This run uses the ASAP7 PDK with modified .lib files. The gates' delay, capacitance and power values were changed, so the results differ from those of the original ASAP7. The other PDK files (.lef, .gds, wire RC) are unchanged.

--- config.mk ---
export PLATFORM = asap7
export DESIGN_NAME = deser_sdr
export DESIGN_NICKNAME = d
export VERILOG_FILES = /design/src/rtl/deser_pkg.sv /design/src/rtl/deser_bitcnt.sv /design/src/rtl/deser_sdr.sv
export SDC_FILE = /design/constraint.sdc
export NUM_CORES = 1
export LEC_CHECK = 0
export BC_NLDM_LIB_FILES = /design/modified/asap7sc7p5t_AO_RVT_FF_nldm_211120.lib /design/modified/asap7sc7p5t_INVBUF_RVT_FF_nldm_220122.lib /design/modified/asap7sc7p5t_OA_RVT_FF_nldm_211120.lib /design/modified/asap7sc7p5t_SIMPLE_RVT_FF_nldm_211120.lib /design/modified/asap7sc7p5t_SEQ_RVT_FF_nldm_220123.lib
export BUFFER_PORTS_ARGS = -buffer_cell BUFx2_ASAP7_75t_R
export CAP_MARGIN = 20
export CORE_MARGIN = 1
export CORE_UTILIZATION = 55
export CORNER = BC
export DETAILED_ROUTE_END_ITERATION = 8
export PLACE_DENSITY = 0.8
export SLEW_MARGIN = 20
export SYNTH_ARGS = -nofsm -noshare
export SYNTH_HDL_FRONTEND = slang
export SYNTH_SLANG_ARGS = --single-unit
export TNS_END_PERCENT = 1
--- constraint.sdc ---
# times in ps, capacitances in fF
create_clock -name CLK -period 111 [get_ports CLK]
set_clock_uncertainty 10 [all_clocks]
set_input_delay 11.1 -clock CLK [delete_from_list [all_inputs] [get_ports CLK]]
set_output_delay 11.1 -clock CLK [all_outputs]
set_load 2 [all_outputs]
--- src/rtl/deser_pkg.sv ---
// Shared constants and helpers for the SDR deserializer.
package deser_pkg;

  localparam int unsigned DESER_MIN_WIDTH = 2;
  localparam int unsigned DESER_MAX_WIDTH = 8;

  // Bit counter width for a given word width: ceil(log2(width)), at least 1.
  function automatic int unsigned deser_cnt_w(input int unsigned width);
    int unsigned w;
    for (w = 1; (32'd1 << w) < width; w++) begin
    end
    return w;
  endfunction

endpackage

--- src/rtl/deser_bitcnt.sv ---
// Bit position counter: counts enabled edges 0..last and wraps explicitly at last.
module deser_bitcnt #(
  parameter int unsigned CNT_W = 3,
  parameter int unsigned LAST  = 7
) (
  input  logic clk,
  input  logic rst_n,
  input  logic en,
  input  logic hold,
  output logic wrap_c
);

  logic [CNT_W-1:0] cnt;

  assign wrap_c = (cnt == CNT_W'(LAST));

  // Explicit wrap so non-power-of-two widths never visit out-of-range values.
  always_ff @(posedge clk or negedge rst_n) begin
    if (!rst_n) begin
      cnt <= '0;
    end else if (en && !hold) begin
      cnt <= wrap_c ? '0 : cnt + CNT_W'(1);
    end
  end

endmodule

--- src/rtl/deser_sdr.sv ---
// Single-data-rate serial-to-parallel deserializer with bitslip word alignment.
module deser_sdr
  import deser_pkg::*;
#(
  parameter int unsigned           DATA_WIDTH = 8,
  parameter logic [DATA_WIDTH-1:0] INIT_Q     = {DATA_WIDTH{1'b0}}
) (
  input  logic                  CLK,
  input  logic                  RSTN,
  input  logic                  CE,
  input  logic                  D,
  input  logic                  BITSLIP,
  output logic [DATA_WIDTH-1:0] Q,
  output logic                  VALID,
  output logic                  SLIP_BUSY
);

  localparam int unsigned CNT_W = deser_cnt_w(DATA_WIDTH);

  if (DATA_WIDTH < DESER_MIN_WIDTH || DATA_WIDTH > DESER_MAX_WIDTH) begin : g_bad_width
    $error("deser_sdr: DATA_WIDTH must be in 2..8");
  end

  // Only the bits that can still land in a future word are kept; the oldest
  // shifted-out bit never reaches Q.
  logic [DATA_WIDTH-2:0] sr;
  logic [DATA_WIDTH-1:0] word_c;
  logic                  lock;
  logic                  slip_acc_c;
  logic                  wrap_c;

  assign word_c     = {sr, D};
  assign slip_acc_c = CE && BITSLIP && !lock;
  assign SLIP_BUSY  = lock;

  deser_bitcnt #(
    .CNT_W (CNT_W),
    .LAST  (DATA_WIDTH - 1)
  ) u_bitcnt (
    .clk    (CLK),
    .rst_n  (RSTN),
    .en     (CE),
    .hold   (slip_acc_c),
    .wrap_c (wrap_c)
  );

  // A slip wins over word completion: the counter holds and the word is skipped.
  always_ff @(posedge CLK or negedge RSTN) begin
    if (!RSTN) begin
      sr    <= '0;
      lock  <= 1'b0;
      Q     <= INIT_Q;
      VALID <= 1'b0;
    end else begin
      VALID <= 1'b0;
      if (CE) begin
        sr <= word_c[DATA_WIDTH-2:0];
        if (slip_acc_c) begin
          lock <= 1'b1;
        end else if (wrap_c) begin
          Q     <= word_c;
          VALID <= 1'b1;
          lock  <= 1'b0;
        end
      end
    end
  end

endmodule

--- asap7_excerpts/config.mk ---
# Excerpt of asap7/config.mk
# A value set with ?= is a default, which the design's own settings replace.
export DONT_USE_CELLS          = *x1p*_ASAP7* *xp*_ASAP7*
export DONT_USE_CELLS          += SDF* ICG*
export PLACE_DENSITY ?= 0.60
export MIN_ROUTING_LAYER       ?= M2
export MIN_CLK_ROUTING_LAYER   ?= M4
export MAX_ROUTING_LAYER       ?= M7
--- asap7_excerpts/tech.lef ---
# Excerpt of asap7/lef/asap7_tech_1x_201209.lef
LAYER M2
  TYPE ROUTING ;
  DIRECTION HORIZONTAL ;
  WIDTH 0.018 ;
  PITCH 0.045 0.036 ;
END M2
LAYER M3
  TYPE ROUTING ;
  DIRECTION VERTICAL ;
  PITCH 0.036 ;
  WIDTH 0.018 ;
END M3
LAYER M4
  TYPE ROUTING ;
  DIRECTION HORIZONTAL ;
  PITCH 0.048 ;
  WIDTH 0.024 ;
END M4
LAYER M5
  TYPE ROUTING ;
  DIRECTION VERTICAL ;
  PITCH 0.048 ;
  WIDTH 0.024 ;
END M5
LAYER M6
  TYPE ROUTING ;
  DIRECTION HORIZONTAL ;
  PITCH 0.064 ;
  WIDTH 0.032 ;
END M6
LAYER M7
  TYPE ROUTING ;
  DIRECTION VERTICAL ;
  PITCH 0.064 ;
  WIDTH 0.032 ;
  TYPE ROUTING ;
  DIRECTION VERTICAL ;
END M7
# Excerpt of asap7/lef/asap7sc7p5t_28_R_1x_220121a.lef
SITE asap7sc7p5t
  CLASS CORE ;
  SIZE 0.054 BY 0.270 ;
END asap7sc7p5t
--- asap7_excerpts/setRC.tcl ---
# Excerpt of asap7/setRC.tcl
# kohm/um and fF/um, for estimates until the routed wires are extracted.
set_layer_rc -layer M2 -resistance 4.62311E-02 -capacitance 1.84542E-01
set_layer_rc -layer M3 -resistance 3.63251E-02 -capacitance 1.53955E-01
set_layer_rc -layer M4 -resistance 2.03083E-02 -capacitance 1.89434E-01
set_layer_rc -layer M5 -resistance 1.93005E-02 -capacitance 1.71593E-01
set_layer_rc -layer M6 -resistance 1.18619E-02 -capacitance 1.76146E-01
set_layer_rc -layer M7 -resistance 1.25311E-02 -capacitance 1.47030E-01
set_wire_rc -signal -resistance 3.23151E-02 -capacitance 1.73323E-01
set_wire_rc -clock -resistance 5.13971E-02 -capacitance 1.44549E-01
--- asap7_excerpts/modified/cells.lib ---
/* modified .lib: these are not the original PDK's values */
/* Excerpt of the modified library that the flow read. Cells: for some kinds of gate, the type with
   the most instances after synthesis of the first run. It also covers part of the worst setup path
   after synthesis of the first run. Delay tables are given for some arcs of that path, cut to the
   rows and columns near its slews and loads. The other tables are samples, cut to their first index
   points. Units and nominal conditions, the same in each file, are given once. Other cells,
   attributes and tables are omitted. */
/* /design/modified/asap7sc7p5t_AO_RVT_FF_nldm_211120.lib (modified) */
library (asap7sc7p5t_AO_RVT_FF_nldm_211120) {
  delay_model : table_lookup;
  capacitive_load_unit (1,ff);
  leakage_power_unit : "1pW";
  time_unit : "1ps";
  voltage_unit : "1V";
  nom_voltage : 0.77;
  lu_table_template (delay_template_7x7_x1) {
    variable_1 : input_net_transition;
    variable_2 : total_output_net_capacitance;
  }
  cell (AO21x1_ASAP7_75t_R) {
    area : 0.08748;
    leakage_power () {
      value : 66.4322;
    }
    pin (Y) {
      direction : output;
      function : "(A1 * A2) + (B)";
      timing () {
        related_pin : "A1";
        timing_sense : positive_unate;
        timing_type : combinational;
        cell_rise (delay_template_7x7_x1) {
          index_1 ("5, 10, 20");
          index_2 ("0.72, 1.44, 2.88");
          values ( \
            "6.64497, 7.87082, 10.0665", \
            "7.11812, 8.34597, 10.5387", \
            "7.9015, 9.15181, 11.3679" \
          );
        }
      }
    }
    pin (A1) {
      direction : input;
      capacitance : 0.465006;
    }
    pin (A2) {
      direction : input;
      capacitance : 0.47563;
    }
    pin (B) {
      direction : input;
      capacitance : 0.475847;
    }
  }
}
/* /design/modified/asap7sc7p5t_INVBUF_RVT_FF_nldm_220122.lib (modified) */
library (asap7sc7p5t_INVBUF_RVT_FF_nldm_211120) {
  lu_table_template (delay_template_7x7_x1) {
    variable_1 : input_net_transition;
    variable_2 : total_output_net_capacitance;
  }
  cell (BUFx2_ASAP7_75t_R) {
    area : 0.0729;
    leakage_power () {
      value : 84.3692;
    }
    pin (Y) {
      direction : output;
      function : "A";
      timing () {
        related_pin : "A";
        timing_sense : positive_unate;
        timing_type : combinational;
        cell_rise (delay_template_7x7_x1) {
          index_1 ("5, 10");
          index_2 ("1.44, 2.88, 5.76");
          values ( \
            "9.62475, 11.3593, 14.4352", \
            "10.7812, 12.5114, 15.5891" \
          );
        }
      }
    }
    pin (A) {
      direction : input;
      capacitance : 0.634746;
    }
  }
  cell (INVx1_ASAP7_75t_R) {
    area : 0.04374;
    leakage_power () {
      value : 34.8993;
    }
    pin (Y) {
      direction : output;
      function : "!A";
      timing () {
        related_pin : "A";
        timing_sense : negative_unate;
        timing_type : combinational;
        cell_rise (delay_template_7x7_x1) {
          index_1 ("5, 10");
          index_2 ("0.72, 1.44");
          values ( \
            "2.72847, 3.76594", \
            "3.50493, 4.64938" \
          );
        }
      }
    }
    pin (A) {
      direction : input;
      capacitance : 0.711065;
    }
  }
}
/* /design/modified/asap7sc7p5t_OA_RVT_FF_nldm_211120.lib (modified) */
library (asap7sc7p5t_OA_RVT_FF_nldm_211120) {
  lu_table_template (delay_template_7x7_x1) {
    variable_1 : input_net_transition;
    variable_2 : total_output_net_capacitance;
  }
  power_lut_template (power_template_7x7_x1) {
    variable_1 : input_transition_time;
    variable_2 : total_output_net_capacitance;
  }
  cell (OA21x2_ASAP7_75t_R) {
    area : 0.10206;
    leakage_power () {
      value : 119.577;
    }
    pin (Y) {
      direction : output;
      function : "(A1 * B) + (A2 * B)";
      timing () {
        related_pin : "A1";
        timing_sense : positive_unate;
        timing_type : combinational;
        cell_rise (delay_template_7x7_x1) {
          index_1 ("5, 10, 20");
          index_2 ("1.44, 2.88");
          values ( \
            "12.4663, 14.4833", \
            "13.6311, 15.6486", \
            "15.8645, 17.8612" \
          );
        }
      }
      internal_power () {
        related_pin : "B";
        when : "(!A1 * A2)";
        rise_power (power_template_7x7_x1) {
          index_1 ("5, 10");
          index_2 ("1.44, 2.88");
          values ( \
            "0.183513, 0.192006", \
            "0.178526, 0.186455" \
          );
        }
      }
    }
    pin (A1) {
      direction : input;
      capacitance : 0.476135;
    }
    pin (A2) {
      direction : input;
      capacitance : 0.499337;
    }
    pin (B) {
      direction : input;
      capacitance : 0.489967;
    }
  }
}
/* /design/modified/asap7sc7p5t_SIMPLE_RVT_FF_nldm_211120.lib (modified) */
library (asap7sc7p5t_SIMPLE_RVT_FF_nldm_250407) {
  lu_table_template (delay_template_7x7) {
    variable_1 : input_net_transition;
    variable_2 : total_output_net_capacitance;
  }
  power_lut_template (power_template_7x7) {
    variable_1 : input_transition_time;
    variable_2 : total_output_net_capacitance;
  }
  cell (AND2x2_ASAP7_75t_R) {
    area : 0.08748;
    cell_leakage_power : 81.3367;
    leakage_power () {
      value : 81.3367;
    }
    pin (Y) {
      direction : output;
      function : "(A * B)";
      timing () {
        related_pin : "A";
        timing_sense : positive_unate;
        timing_type : combinational;
        cell_fall (delay_template_7x7) {
          index_1 ("5, 10, 20, 40");
          index_2 ("5.76, 11.52, 23.04");
          values ( \
            "14.1986, 18.9448, 28.1283", \
            "15.3584, 20.11, 29.2953", \
            "17.6236, 22.3845, 31.5799", \
            "21.329, 26.1219, 35.3361" \
          );
        }
      }
    }
    pin (A) {
      direction : input;
      capacitance : 0.458077;
    }
    pin (B) {
      direction : input;
      capacitance : 0.467379;
    }
  }
  cell (NAND2x1_ASAP7_75t_R) {
    area : 0.08748;
    cell_leakage_power : 58.4182;
    leakage_power () {
      value : 58.4182;
    }
    pin (Y) {
      direction : output;
      function : "(!A) + (!B)";
      timing () {
        related_pin : "A";
        timing_sense : negative_unate;
        timing_type : combinational;
        cell_rise (delay_template_7x7) {
          index_1 ("5, 10");
          index_2 ("0.72, 1.44");
          values ( \
            "4.49787, 5.65918", \
            "5.44851, 6.61676" \
          );
        }
      }
    }
    pin (A) {
      direction : input;
      capacitance : 0.873974;
    }
    pin (B) {
      direction : input;
      capacitance : 0.875246;
    }
  }
  cell (NOR2x1_ASAP7_75t_R) {
    area : 0.08748;
    cell_leakage_power : 52.7538;
    leakage_power () {
      value : 52.7538;
    }
    pin (Y) {
      direction : output;
      function : "(!A * !B)";
      timing () {
        related_pin : "A";
        timing_sense : negative_unate;
        timing_type : combinational;
        cell_rise (delay_template_7x7) {
          index_1 ("5, 10, 20");
          index_2 ("0.72, 1.44");
          values ( \
            "3.5695, 4.56331", \
            "4.21066, 5.23619", \
            "5.03668, 6.2594" \
          );
        }
      }
    }
    pin (A) {
      direction : input;
      capacitance : 0.81708;
    }
    pin (B) {
      direction : input;
      capacitance : 0.828143;
    }
  }
  cell (OR4x1_ASAP7_75t_R) {
    area : 0.10206;
    pin (Y) {
      direction : output;
      function : "(A) + (B) + (C) + (D)";
      timing () {
        related_pin : "D";
        timing_sense : positive_unate;
        timing_type : combinational;
        cell_fall (delay_template_7x7) {
          index_1 ("10, 20");
          index_2 ("1.44, 2.88");
          values ( \
            "20.9866, 24.372", \
            "22.0767, 25.462" \
          );
        }
      }
    }
    pin (A) {
      direction : input;
      capacitance : 0.702915;
    }
    pin (B) {
      direction : input;
      capacitance : 0.6566;
    }
    pin (C) {
      direction : input;
      capacitance : 0.655197;
    }
    pin (D) {
      direction : input;
      capacitance : 0.674574;
    }
  }
  cell (OR5x1_ASAP7_75t_R) {
    area : 0.11664;
    cell_leakage_power : 64.1319;
    leakage_power () {
      value : 64.1319;
    }
    pin (Y) {
      direction : output;
      function : "(A) + (B) + (C) + (D) + (E)";
      internal_power () {
        related_pin : "E";
        rise_power (power_template_7x7) {
          index_1 ("5, 10, 20");
          index_2 ("0.72, 1.44, 2.88");
          values ( \
            "0.201518, 0.207164, 0.213344", \
            "0.20213, 0.207444, 0.213832", \
            "0.199935, 0.203865, 0.2096" \
          );
        }
      }
    }
    pin (A) {
      direction : input;
      capacitance : 0.607054;
    }
    pin (B) {
      direction : input;
      capacitance : 0.559051;
    }
    pin (C) {
      direction : input;
      capacitance : 0.556907;
    }
    pin (D) {
      direction : input;
      capacitance : 0.557342;
    }
    pin (E) {
      direction : input;
      capacitance : 0.600964;
    }
  }
  cell (TIEHIx1_ASAP7_75t_R) {
    area : 0.04374;
    cell_leakage_power : 1.35781;
    leakage_power () {
      value : 1.35781;
    }
    pin (H) {
      direction : output;
      function : "1";
    }
  }
  cell (XOR2x2_ASAP7_75t_R) {
    area : 0.16038;
    cell_leakage_power : 138.794;
    leakage_power () {
      value : 138.794;
    }
    pin (Y) {
      direction : output;
      function : "(A * !B) + (!A * B)";
      timing () {
        related_pin : "B";
        timing_sense : non_unate;
        timing_type : combinational;
        cell_rise (delay_template_7x7) {
          index_1 ("10, 20");
          index_2 ("1.44, 2.88, 5.76");
          values ( \
            "22.345, 24.6557, 28.5885", \
            "24.95, 27.2586, 31.1934" \
          );
        }
      }
    }
    pin (A) {
      direction : input;
      capacitance : 0.946035;
    }
    pin (B) {
      direction : input;
      capacitance : 1.02765;
    }
  }
}
/* /design/modified/asap7sc7p5t_SEQ_RVT_FF_nldm_220123.lib (modified) */
library (asap7sc7p5t_SEQ_RVT_FF_nldm_220123) {
  lu_table_template (delay_template_7x7) {
    variable_1 : input_net_transition;
    variable_2 : total_output_net_capacitance;
  }
  power_lut_template (passive_power_template_7x1) {
    variable_1 : input_transition_time;
  }
  cell (DFFASRHQNx1_ASAP7_75t_R) {
    area : 0.37908;
    leakage_power () {
      value : 236.432;
    }
    pin (QN) {
      direction : output;
      function : "IQN";
      timing () {
        related_pin : "CLK";
        timing_sense : non_unate;
        timing_type : rising_edge;
        cell_fall (delay_template_7x7) {
          index_1 ("5, 10");
          index_2 ("1.44, 2.88, 5.76");
          values ( \
            "24.6688, 28.5215, 34.3978", \
            "25.6065, 29.4596, 35.3342" \
          );
        }
      }
    }
    pin (CLK) {
      direction : input;
      capacitance : 0.553467;
      internal_power () {
        when : "(!D * !RESETN * !SETN * !QN)";
        rise_power (passive_power_template_7x1) {
          index_1 ("5, 10");
          values ( \
            "0.291015, 0.286804" \
          );
        }
      }
    }
    pin (D) {
      direction : input;
      capacitance : 0.685772;
    }
    pin (RESETN) {
      direction : input;
      capacitance : 0.8832;
    }
    pin (SETN) {
      direction : input;
      capacitance : 1.28091;
    }
    ff (IQN,IQNN) {
      clear : "!SETN";
      clocked_on : "CLK";
      next_state : "!D";
      preset : "!RESETN";
    }
  }
}
# results with the modified .lib
Word-level counts from Yosys, hierarchy flattened
Index checks and enable logic that the tools add are counted.
{"block": "classes", "n_addsub": 1, "eq_ne": 1, "n_mux": 6, "bitwise": 1, "reduce_logical": 8}
{"op": "$mux W1", "count": 5}
{"op": "$add A3 B1 Y3 const B", "count": 1}
{"op": "$eq A3 B3 Y1 const B", "count": 1}
{"op": "$logic_and A1 B1 Y1", "count": 3}
{"op": "$mux W3", "count": 1}
{"op": "$reduce_and A3 Y1", "count": 1}
{"op": "$logic_not A1 Y1", "count": 2}
{"op": "$reduce_and A2 Y1", "count": 1}
{"op": "$reduce_bool A2 Y1", "count": 1}
{"op": "$not A1 Y1", "count": 1}
{"block": "word_totals", "register_bits": 20, "in_bits": 5, "output_inout_bits": 10, "word_cells": 22}

Logic depth before layout (Yosys ltp)
Gate-level depths: netlist of the first run.
{"block": "depth", "depth_word": 4, "depth_mapped": 4, "mapped_depth_nobuf": 3}

Cells and area by module
A second synthesis of the first run with hierarchy kept.
{"block": "unflattened", "hier_cells": 82, "hier_area_um2": 12.889}
{"module": "deser_sdr", "n_inst": 1, "cells_each": 69, "area_each_um2": 10.804, "seq_area_each_um2": 6.444}
{"module": "deser_bitcnt", "n_inst": 1, "cells_each": 13, "area_each_um2": 2.085, "seq_area_each_um2": 1.137}

Worst setup path before layout of the first run
No wires, ideal clock.
{"block": "synth_timing", "path_kind": "reg-to-reg", "from": "reg lock, in the netlist SLIP_BUSY", "to": "reg u_bitcnt.cnt[2]", "setup_time_ps": 8.9, "t_arrival_ps": 84.0, "t_required_ps": 92.1, "path_slack_ps": 8.1, "stages_incl_launch_ff": 4, "path_buffers": 0, "synth_period_minus_slack_ps": 102.9, "cell_sequence": "DFFASRHQNx1 -> AND2x2 -> OR4x1 -> XOR2x2"}
{"block": "synth_via", "elab_chain_cells": 4}
{"item": "start, declared", "line": "deser_sdr.sv:28", "rtl": "logic lock;"}
{"item": "start signal, assigned", "line": "deser_sdr.sv:51", "rtl": "lock <= 1'b0;"}
{"item": "start signal, assigned", "line": "deser_sdr.sv:59", "rtl": "lock <= 1'b1;"}
{"item": "start signal, assigned", "line": "deser_sdr.sv:63", "rtl": "lock <= 1'b0;"}
{"item": "$logic_not A1 Y1", "line": "deser_sdr.sv:33", "rtl": "assign slip_acc_c = CE && BITSLIP && !lock;"}
{"item": "$logic_and A1 B1 Y1", "line": "deser_sdr.sv:33"}
{"item": "$logic_not A1 Y1", "line": "deser_bitcnt.sv:21", "rtl": "end else if (en && !hold) begin"}
{"item": "$logic_and A1 B1 Y1", "line": "deser_bitcnt.sv:21"}
{"item": "end signal, assigned", "line": "deser_bitcnt.sv:22", "rtl": "cnt <= wrap_c ? '0 : cnt + CNT_W'(1);"}
{"item": "end, declared", "line": "deser_bitcnt.sv:13", "rtl": "logic [CNT_W-1:0] cnt;"}
Every way passes these cells.
A chain may end at the register's enable or synchronous reset.

Worst setup path after layout of the first run
Same ends and word-level chain as after synthesis.

Use of the excerpt's cells after synthesis of the first run
{"lib_cell": "DFFASRHQNx1", "count": 20, "total_area_um2": 7.582}
{"lib_cell": "INVx1", "count": 18, "total_area_um2": 0.787}
{"lib_cell": "OA21x2", "count": 15, "total_area_um2": 1.531}
{"lib_cell": "OR5x1", "count": 8, "total_area_um2": 0.933}
{"lib_cell": "NAND2x1", "count": 7, "total_area_um2": 0.612}
{"lib_cell": "AND2x2", "count": 3, "total_area_um2": 0.262}
{"lib_cell": "AO21x1", "count": 3, "total_area_um2": 0.262}
{"lib_cell": "BUFx2", "count": 3, "total_area_um2": 0.219}
{"lib_cell": "XOR2x2", "count": 2, "total_area_um2": 0.321}
{"lib_cell": "OR4x1", "count": 1, "total_area_um2": 0.102}
{"lib_cell": "NOR2x1", "count": 1, "total_area_um2": 0.087}
{"lib_cell": "TIEHIx1", "count": 1, "total_area_um2": 0.044}
{"lib_cell": "other types (5)", "count": 5, "total_area_um2": 0.481}
{"lib_cell": "total", "count": 87, "total_area_um2": 13.224}

Cell delays on the worst setup path before layout of the first run
No wires, ideal clock.
{"block": "synth_path_start", "path_kind": "reg-to-reg", "launch_clock_arrival_ps": 0.0}
{"lib_cell": "DFFASRHQNx1", "pins": "CLK->QN", "edge_in_out": "rise->fall", "input_slew_ps": 0.0, "load_cap_fF": 2.01, "arc_delay_ps": 25.2, "t_out_ps": 25.2}
{"lib_cell": "AND2x2", "pins": "A->Y", "edge_in_out": "fall->fall", "input_slew_ps": 13.5, "load_cap_fF": 5.82, "arc_delay_ps": 16.2, "t_out_ps": 41.5}
{"lib_cell": "OR4x1", "pins": "D->Y", "edge_in_out": "fall->fall", "input_slew_ps": 12.0, "load_cap_fF": 1.52, "arc_delay_ps": 21.4, "t_out_ps": 62.8}
{"lib_cell": "XOR2x2", "pins": "B->Y", "edge_in_out": "fall->rise", "input_slew_ps": 10.1, "load_cap_fF": 0.69, "arc_delay_ps": 21.2, "t_out_ps": 84.0}
{"block": "synth_path_end", "t_arrival_ps": 84.0, "t_required_ps": 92.1, "path_slack_ps": 8.1}

# results with the modified .lib
==> results of run 1 <==
critical path, cell delays in order (launching register included):
cell and delay [ps]:
DFFASRHQNx1 29, AND2x2 13, OR4x1 21, XOR2x2 22
per-stage QoR:
stage                     power, uW  cell area, um^2  util (%)  std cells  worst slack [ps]
after floorplan                 688             14.1         -        106              8.06
after global placement          789             16.0      71.6        153              11.3
after detailed placement        797             16.0      71.6        153              10.3
after CTS                       976             16.9      75.9        165              8.99
after global routing           1000             16.9      75.9        165              6.52
final                           969             16.9      75.9        165              8.40
sequential cells by signal (all words and copies together) (netlist names):
register	cells
Q	8
sr	7
VALID	1
u_bitcnt.cnt	3
SLIP_BUSY	1
timing repair:
action | 4_1_cts | 5_1_grt
endpoints found under the hold margin | 24 | 0
resized for setup | 0 | 0
hold buffers | 8 | 0
cells in the mapped netlist:
cell type,n,area share [%]
BUFx2,3,1.7
NOR2x1,1,0.66
OR5x1,8,7.1
BUFx6f,1,1.1
INVx2,1,0.44
OR3x1,1,0.66
AND4x1,1,0.77
OR2x2,1,0.66
DFFASRHQNx1,20,57
NAND2x1,7,4.6
AND2x2,3,2.0
OA21x2,15,12
AO21x1,3,2.0
XOR2x2,2,2.4
INVx1,18,6.0
TIEHIx1,1,0.33
OR4x1,1,0.77
power by group:
group	total (uW)	internal, uW	switching (uW)
Clock	169	83.5	85.8
Combinational	398	199	199
Sequential	402	347	55.1
Total	969	629	340
worst min path at each step:
stage,start,endpoint,slack [ps],depth (start not counted)
floorplan,RSTN,Q[0]$_DFFE_PN0P_,-9,0
global placement,RSTN,sr[4]$_DFFE_PN0P_,13,1
detailed placement,RSTN,sr[4]$_DFFE_PN0P_,13,1
CTS,BITSLIP,VALID$_DFF_PN0_,0.6,4
global route,BITSLIP,VALID$_DFF_PN0_,0.4,4
finish,BITSLIP,VALID$_DFF_PN0_,1,4
layer usage:
metal	routed length, um	vias up	part of all wire [%]	global-route usage (%)
M2	76	497	37	11.3
M3	102	49	50	12.2
M7	0	-	0	0
M5	11	0	5.4	3.15
M1	-	351	-	-
M4	14	15	6.9	1.54
M6	0	0	0	0
cells by family after synthesis:
group                  Yosys count
XOR/XNOR                         2
AND/OR/NAND/NOR                 23
buffers and inverters           23
AO/OA/AOI/OAI                   18
flip-flops                      20
other                            1
layout by cell type (no fill, tap or decap):
master	netlist	layout
AND4x1	1	1
OR2x2	1	1
BUFx2	3	25
NOR2x1	1	1
OR5x1	8	8
BUFx3	0	3
AND2x2	3	3
XOR2x2	2	2
OR3x1	1	1
BUFx8	0	1
INVx2	1	1
AO21x1	3	3
OR4x1	1	1
NAND2x1	7	7
INVx1	18	18
TIEHIx1	1	20
DFFASRHQNx1	20	20
OA21x2	15	15
cell type report:
type / count / area share (%)
repair buffers: 25 / 11.0
multi-input cells: 43 / 25.9
tie cells: 20 / 5.16
well taps: 34 / 5.85
flip-flops and latches: 20 / 44.8
clock buffers: 4 / 2.32
inverters: 19 / 4.99
==> impl_metrics.csv, run 1 <==
group,metric,value,unit
placed_design,gp_congestion,0.461,
layout,n_fill_cell,116,
grt,grt_max_degree,21,
worst_setup_path,crit_required,120,ps
clock_network,insertion_delay,26,ps
route,drc,0,
route,drt_wl_total,204,um
sta,setup_tns,0,ps
route,wire_per_inst,1.24,um
floorplan,start_util,59.3,%
grt,grt_pass1_vias,876,
worst_setup_path,rrSetupSlack,8,ps
grt,grt_use_total,5.77,%
clock_network,cts_buffers,3,
pwr,peakVddDrop,21.9,mV
clock_network,clock_path_buffers,2,
floorplan,core_area,22.3,um^2
sta,period_needed,103,ps
pwr,p_leak,0.00817,uW
synthesis,ys_types,17,
worst_setup_path,r2r-start,"SLIP_BUSY$_DFFE_PN0P_",
synthesis,synthCells,87,
synthesis,synth_comb_area_leader,"simple AND/OR/NAND/NOR gates",
pwr,pwr_density_cell,57200,mW/mm^2
synthesis,synth_xor_area_share,2.43,%
worst_setup_path,critPathLaunchType,"flop",
worst_setup_path,rr_worst_depth,3,
sta,fin_crit_sh,92.4,%
worst_setup_path,critPathKind,"reg2reg",
layout,drive_gt1_share,38.9,%
sta,relSlewSlack,83.9,%
route,drt_iter0_markers,4,
layout,fin_nets,137,
layout,area_growth,28.1,%
flow_run,drv_cap,0,
sta,fmax,9750,MHz
grt,grt_overflow,0,
worst_setup_path,crit_path_end,"u_bitcnt.cnt[2]$_DFFE_PN0P_",
clock_network,postCtsSetupBuffers,0,
sta,drv_slew,0,
sta,tightest_slew,51.4,ps
placed_design,io_buffers,14,
sta,rsz0062_at_grt,"false",
route,drtPass1Iterations,2,
sta,hold_viol,0,
clock_network,tritoncts,"done",
floorplan,die_area,47.7,um^2
placed_design,post-dp-hpwl,161,um
floorplan,die_y,6.90,um
sta,finalSetupViolCount,0,
clock_network,ctsHtreeMaxLevel,1,
synthesis,synth-seq-cells,20,
layout,regArea,7.58,um^2
synthesis,synth_simple_gate_area_share,17.2,%
route,antenna_left,0,
route,viasPerCell,5.53,
layout,multi_input_area,4.39,um^2
grt,grt_pass1_wl,355,um
synthesis,synth_area_per_cell,0.152,um^2
worst_setup_path,r2r_end,"u_bitcnt.cnt[2]$_DFFE_PN0P_",
floorplan,std_cell_rows,17,
worst_setup_path,worst-path-max-fanout,3,
sta,whs,1.38,ps
clock_network,clockRootBuffer,"BUFx2",
route,vias,912,
hold_path,hold_path_class,"in2reg",
synthesis,seq_area_frac_synth,57.3,%
floorplan,ios,15,
synthesis,synth_area,13.2,um^2
synthesis,synth_compound_area_share,13.6,%
worst_setup_path,crit_path_end_kind,"flop",
synthesis,synthAdderAreaFrac,0,%
synthesis,yosysWarningCount,1,
layout,diodes,0,
status,status,"finished clean",
worst_setup_path,worstSetupStartpoint,"SLIP_BUSY$_DFFE_PN0P_",
floorplan,die_x,6.90,um
clock_network,clkTransAtPathRegs,19,ps
worst_setup_path,arrival,111,ps
clock_network,clock-sinks,20,
No activity file was read; power rests on OpenSTA's default activity.
==> run 2: changes to the inputs <==
- ABC_AREA: unset -> 1
- CORE_UTILIZATION: 55 -> 57
- PLACE_DENSITY: 0.8 -> unset
- PLACE_DENSITY_LB_ADDON: unset -> 0.08
# results with the modified .lib
==> impl_metrics.csv, run 2 <==
group,metric,value,unit
synthesis,yosysWarningCount,1,
synthesis,synth_area,15.5,um^2
clock_network,clock-sinks,20,
layout,largest_registers,"Q (8), sr (7), u_bitcnt.cnt (3)",
synthesis,synth-seq-cells,20,
synthesis,synth_compound_area_share,13.0,%
layout,drive_gt1_share,30.8,%
synthesis,yosys.area.top_type_share,48.8,%
grt,grt_pass1_wl,366,um
grt,grt_use_total,5.41,%
layout,area_growth,24.9,%
clock_network,tritoncts,"done",
worst_setup_path,r2r_end,"Q[0]$_DFFE_PN0P_",
floorplan,start_util,58.4,%
clock_network,insertion_delay,26,ps
sta,setup_tns,0,ps
hold_path,min_to,"SLIP_BUSY$_DFFE_PN0P_",
grt,grt_max_degree,21,
route,drc,0,
pwr,switchingPower,483,uW
worst_setup_path,cp_slowest_cell,"DFFASRHQNx1",
clock_network,ctsHtreeMaxLevel,1,
sta,rsz0062_at_grt,"false",
pwr,combPwrFrac,48.7,%
sta,finalSetupViolCount,0,
synthesis,seq_area_frac_synth,48.8,%
pwr,pwr_density_cell,57800,mW/mm^2
placed_design,io_buffers,14,
floorplan,std_cell_rows,19,
worst_setup_path,worst-path-max-fanout,10,
synthesis,synthTopCellsByArea,"DFFASRHQNx1 49%, NOR2x2 11%, NOR3x1 9.3%",
worst_setup_path,rr_worst_depth,6,
worst_setup_path,rrSetupSlack,12,ps
clock_network,cts_buffers,3,
pwr,peakVddDrop,26.9,mV
floorplan,die_y,7.22,um
worst_setup_path,critPathMaxStageDelay,31,ps
layout,largest_reg_flops,8,
placed_design,gp_congestion,0.472,
layout,fin_util,72.9,%
clock_network,postCtsSetupBuffers,0,
worst_setup_path,crit_family,"flip-flops",
pwr,internal-power,637,uW
route,viasPerCell,4.99,
placed_design,dp.cells,169,
floorplan,die_x,7.22,um
worst_setup_path,path_common_cell,"BUFx2",
worst_setup_path,crit_required,119,ps
status,status,"finished clean",
clock_network,ctsResizeCount,0,
synthesis,synth_most_common_cell,"INVx1",
pwr,seq_power_share,35.8,%
synthesis,synth_comb_area_leader,"simple AND/OR/NAND/NOR gates",
floorplan,die_area,52.1,um^2
layout,diodes,0,
layout,regArea,7.58,um^2
sta,whs,1.74,ps
placed_design,pre_cts_ws,29.7,ps
sta,relSlewSlack,83.7,%
route,drt_wl_total,207,um
layout,n_fill_cell,154,
pwr,clockPowerShare,15.4,%
synthesis,async_reset_ff_share,100,%
worst_setup_path,path_cells,"NAND2x1, NAND2x2, BUFx2, NOR3x1, NOR2x2, BUFx2",
worst_setup_path,r2r-start,"SLIP_BUSY$_DFFE_PN0P_",
floorplan,core_area,26.6,um^2
route,vias,918,
layout,final_cell_mix,"28 x BUFx2, 21 x INVx1, 20 x DFFASRHQNx1, 20 x TIEHIx1",
synthesis,synth_commonest_cells,"21 x INVx1, 20 x DFFASRHQNx1, 12 x AOI21x1, 12 x NOR2x2, 10 x NOR2x1",
sta,fmax,10100,MHz
worst_setup_path,arrival,107,ps
layout,final_common_cell,"BUFx2",
worst_setup_path,critPathLaunchType,"flop",
sta,postLayoutSetupSlackWorst,11.7,ps
worst_setup_path,critPathKind,"reg2reg",
route,route.m3.wl,101,um
placed_design,post-dp-hpwl,156,um
worst_setup_path,crit_buf_inv,2,
worst_setup_path,crit_path_end_kind,"flop",
layout,fin_nets,152,
route,drt-m2-wl,77,um
synthesis,yosys.area.top_type,"DFFASRHQNx1",
route,m4_length,22,um
synthesis,synth_xor_area_share,0,%
route,wire_per_inst,1.13,um
hold_path,hold_path_class,"in2reg",
clock_network,cts_hold_repair.buffers,11,
pwr,switching_share,43.1,%
route,antenna_left,0,
sta,period_needed,99.3,ps
layout,multi_input_area,6.55,um^2
synthesis,synth_simple_gate_area_share,29.2,%
sta,hold_viol,0,
synthesis,ys_types,13,
floorplan,ios,15,
synthesis,synthCells,100,
clock_network,clockRootBuffer,"BUFx2",
synthesis,synthAdderAreaFrac,0,%
hold_path,min-delay-start,"BITSLIP",
clock_network,clkTransAtPathRegs,21,ps
synthesis,synth-main-ff-cell,"DFFASRHQNx1",
hold_path,whs_path_depth,5,
layout,finalNonFillerCells,184,
sta,fin_crit_sh,89.5,%
clock_network,clock_path_buffers,2,
synthesis,synth_area_per_cell,0.155,um^2
grt,grt_pass1_vias,890,
grt,grt_overflow,0,
sta,tightest_slew,52.2,ps
layout,top_register,"Q",
route,drt_iter0_markers,9,
pwr,p_leak,0.00853,uW
sta,drv_slew,0,
route,drtPass1Iterations,2,
flow_run,drv_cap,0,
==> run 2: power by group through the flow <==
stage	sequential [uW]	clock, uW	combinational (uW)
floorplan	404	0	421
global placement	407	0	526
detailed placement	410	0	532
CTS	402	176	553
global route	407	183	578
finish	401	173	546
==> run 2: metal layers <==
metal  share of wire, %  global-route usage [%]  vias to the layer above
M1                    -                       -                      373
M2                   37                    12.4                      496
M3                   49                    10.5                       40
M4                   11                    1.97                        9
M5                  2.9                    1.68                        0
M6                    0                       0                        0
M7                    0                       0                        -
==> run 2: layout make-up <==
class,count,area share [%]
multi-input combinational,54,33.8
timing repair buffer,26,9.85
clock buffer,4,2.03
tap,38,5.71
inverter,22,5.04
tie,20,4.51
sequential,20,39.1
==> run 2: kinds of logic after synthesis <==
kind of cell           after synthesis
and+or+nand+nor                     35
buffers and inverters               25
DFF                                 20
AOI/OAI and AO/OA                   19
other                                1
==> run 2: worst max-delay path by stage <==
stage	from	end	slack, ps	cells after the start
5_1_grt	SLIP_BUSY$_DFFE_PN0P_	Q[0]$_DFFE_PN0P_	10	6
4_1_cts	SLIP_BUSY$_DFFE_PN0P_	Q[0]$_DFFE_PN0P_	12	6
6_report	SLIP_BUSY$_DFFE_PN0P_	Q[0]$_DFFE_PN0P_	12	6
3_3_place_gp	SLIP_BUSY$_DFFE_PN0P_	u_bitcnt.cnt[0]$_DFFE_PN0P_	31	4
3_5_place_dp	SLIP_BUSY$_DFFE_PN0P_	u_bitcnt.cnt[0]$_DFFE_PN0P_	30	4
2_1_floorplan	u_bitcnt.cnt[0]$_DFFE_PN0P_	Q[3]$_DFFE_PN0P_	34	4
==> run 2: stage by stage <==
step | total power [uW] | instance area, um^2
finish | 1120 | 19.4
global placement | 933 | 18.2
global route | 1170 | 19.4
CTS | 1130 | 19.4
detailed placement | 942 | 18.2
floorplan | 825 | 16.4
==> run 2: worst reg2reg max path, stage delays in order, from the launching register on <==
cell	delay (ps)
DFFASRHQNx1	31
NAND2x1	6
NAND2x2	4
BUFx2	20
NOR3x1	8
NOR2x2	3
BUFx2	9
==> run 3: changes to the inputs <==
--- a/config.mk
+++ b/config.mk
@@ -14,5 +14,5 @@
 export CORNER = BC
 export DETAILED_ROUTE_END_ITERATION = 8
-export PLACE_DENSITY_LB_ADDON = 0.08
+export PLACE_DENSITY = 0.8
 export SLEW_MARGIN = 20
 export SYNTH_ARGS = -nofsm -noshare
==> constraint.sdc (replaced) <==
# times in ps, capacitances in fF
create_clock -name CLK -period 111 [get_ports CLK]
set_clock_uncertainty 10 [all_clocks]
set_input_delay 22.2 -clock CLK [delete_from_list [all_inputs] [get_ports CLK]]
set_output_delay 22.2 -clock CLK [all_outputs]
set_load 2 [all_outputs]
# results with the modified .lib
==> impl_metrics.csv, run 3 (synthesis gave the netlist of run 2 again) <==
group,metric,value,unit
route,wire_per_inst,1.19,um
clock_network,tritoncts,"done",
clock_network,cts_buffers,3,
floorplan,die_y,7.22,um
layout,fin_nets,145,
sta,tightest_slew,52.9,ps
sta,fmax,9300,MHz
route,drtPass1Iterations,2,
worst_setup_path,critPathMaxStageDelay,31,ps
clock_network,ctsResizeCount,0,
clock_network,ctsHtreeMaxLevel,1,
route,antenna_left,0,
status,status,"finished clean",
grt,grt_overflow,0,
placed_design,pre_cts_ws,23.2,ps
grt,grt_pass1_vias,870,
sta,period_needed,108,ps
layout,largest_reg_flops,8,
sta,fin_crit_sh,96.9,%
layout,largest_registers,"Q (8), sr (7), u_bitcnt.cnt (3)",
placed_design,gp_congestion,0.472,
layout,n_fill_cell,141,
layout,multi_input_area,6.55,um^2
route,drt_iter0_markers,37,
clock_network,clockRootBuffer,"BUFx2",
floorplan,die_area,52.1,um^2
flow_run,drv_cap,0,
route,viasPerCell,4.95,
placed_design,io_buffers,14,
worst_setup_path,critPathKind,"reg2out",
sta,finalSetupViolCount,0,
pwr,pwr_density_cell,57400,mW/mm^2
worst_setup_path,cp_slowest_cell,"DFFASRHQNx1",
sta,postLayoutSetupSlackWorst,3.48,ps
floorplan,ios,15,
layout,fin_util,70.6,%
floorplan,std_cell_rows,19,
sta,hold_viol,0,
worst_setup_path,critPathLaunchType,"flop",
pwr,peakVddDrop,25.7,mV
pwr,power,1080,uW
sta,drv_slew,0,
worst_setup_path,crit_path_end_kind,"output port",
layout,diodes,0,
route,drt-m2-wl,71,um
clock_network,cts_hold_repair.buffers,4,
worst_setup_path,arrival,75,ps
route,drc,0,
clock_network,insertion_delay,27,ps
pwr,p_leak,0.00814,uW
floorplan,die_x,7.22,um
worst_setup_path,rrSetupSlack,26,ps
clock_network,clock_path_buffers,2,
layout,drive_gt1_share,27.3,%
grt,grt_pass1_wl,375,um
floorplan,core_area,26.6,um^2
route,drt_wl_total,211,um
sta,setup_tns,0,ps
sta,whs,1.38,ps
layout,area_growth,20.9,%
worst_setup_path,crit_family,"flip-flops",
floorplan,start_util,58.4,%
hold_path,hold_path_class,"in2reg",
worst_setup_path,path_cells,"INVx1, BUFx2",
grt,grt_max_degree,21,
grt,grt_use_total,5.81,%
clock_network,clock-sinks,20,
clock_network,postCtsSetupBuffers,0,
worst_setup_path,worst-path-max-fanout,3,
worst_setup_path,crit_required,79,ps
sta,rsz0062_at_grt,"false",
route,route.m3.wl,111,um
route,vias,876,
layout,regArea,7.58,um^2
layout,top_register,"Q",
clock_network,clkTransAtPathRegs,22,ps
sta,relSlewSlack,83.5,%
layout,final_cell_mix,"21 x INVx1, 21 x BUFx2, 20 x DFFASRHQNx1, 20 x TIEHIx1",
placed_design,post-dp-hpwl,168,um
worst_setup_path,crit_buf_inv,2,
route,m4_length,17,um
[run 3: cell types whose count changed in the layout (fill, tap and decap cells not counted), sizes merged]
cell	before	now
BUF	30	22
INV	22	23
[run 3: layout make-up]
type	count	share of cell area, %
Timing Repair Buffer	19	7.45
Clock inverter	1	0.388
Tap cell	38	5.90
Inverter	22	5.20
Multi-Input combinational cell	54	34.9
Sequential cell	20	40.4
Clock buffer	3	1.16
Tie cell	20	4.66
[run 3: per-stage QoR]
stage	cell area, um^2	instances
finish	18.8	177
CTS	18.8	177
global placement	18.2	169
global route	18.8	177
floorplan	16.4	119
detailed placement	18.2	169
[run 3: power by group]
| group | total (uW) | switching [uW] | internal (uW) |
|---|---|---|---|
| Combinational | 537 | 340 | 196 |
| Sequential | 403 | 54.8 | 348 |
| Clock | 138 | 94.3 | 43.4 |
[run 3: worst paths after layout]
check                                                  from                     endpoint  cells past startpoint
worst min-delay path                                      D            sr[0]$_DFFE_PN0P_                      3
min in group asynchronous                              RSTN        SLIP_BUSY$_DFFE_PN0P_                      2
worst min register to register  u_bitcnt.cnt[1]$_DFFE_PN0P_  u_bitcnt.cnt[1]$_DFFE_PN0P_                      1
worst max-delay path                  SLIP_BUSY$_DFFE_PN0P_                    SLIP_BUSY                      2
max in group asynchronous                              RSTN             Q[3]$_DFFE_PN0P_                      2
worst max register to register  u_bitcnt.cnt[1]$_DFFE_PN0P_             Q[6]$_DFFE_PN0P_                      4
[run 3: worst register-to-register path: cells and delay by family (launching register included)]
family	cells	stage delay (ps)
simple gates	4	35
flops	1	31
[run 3: routing by layer]
metal	part of all wire, %	global-route usage [%]	vias up
M1	-	-	359
M2	34	11.8	467
M3	53	11.8	37
M4	8.1	1.89	13
M5	5.2	3.10	0
M6	0	0	0
M7	0	0	-
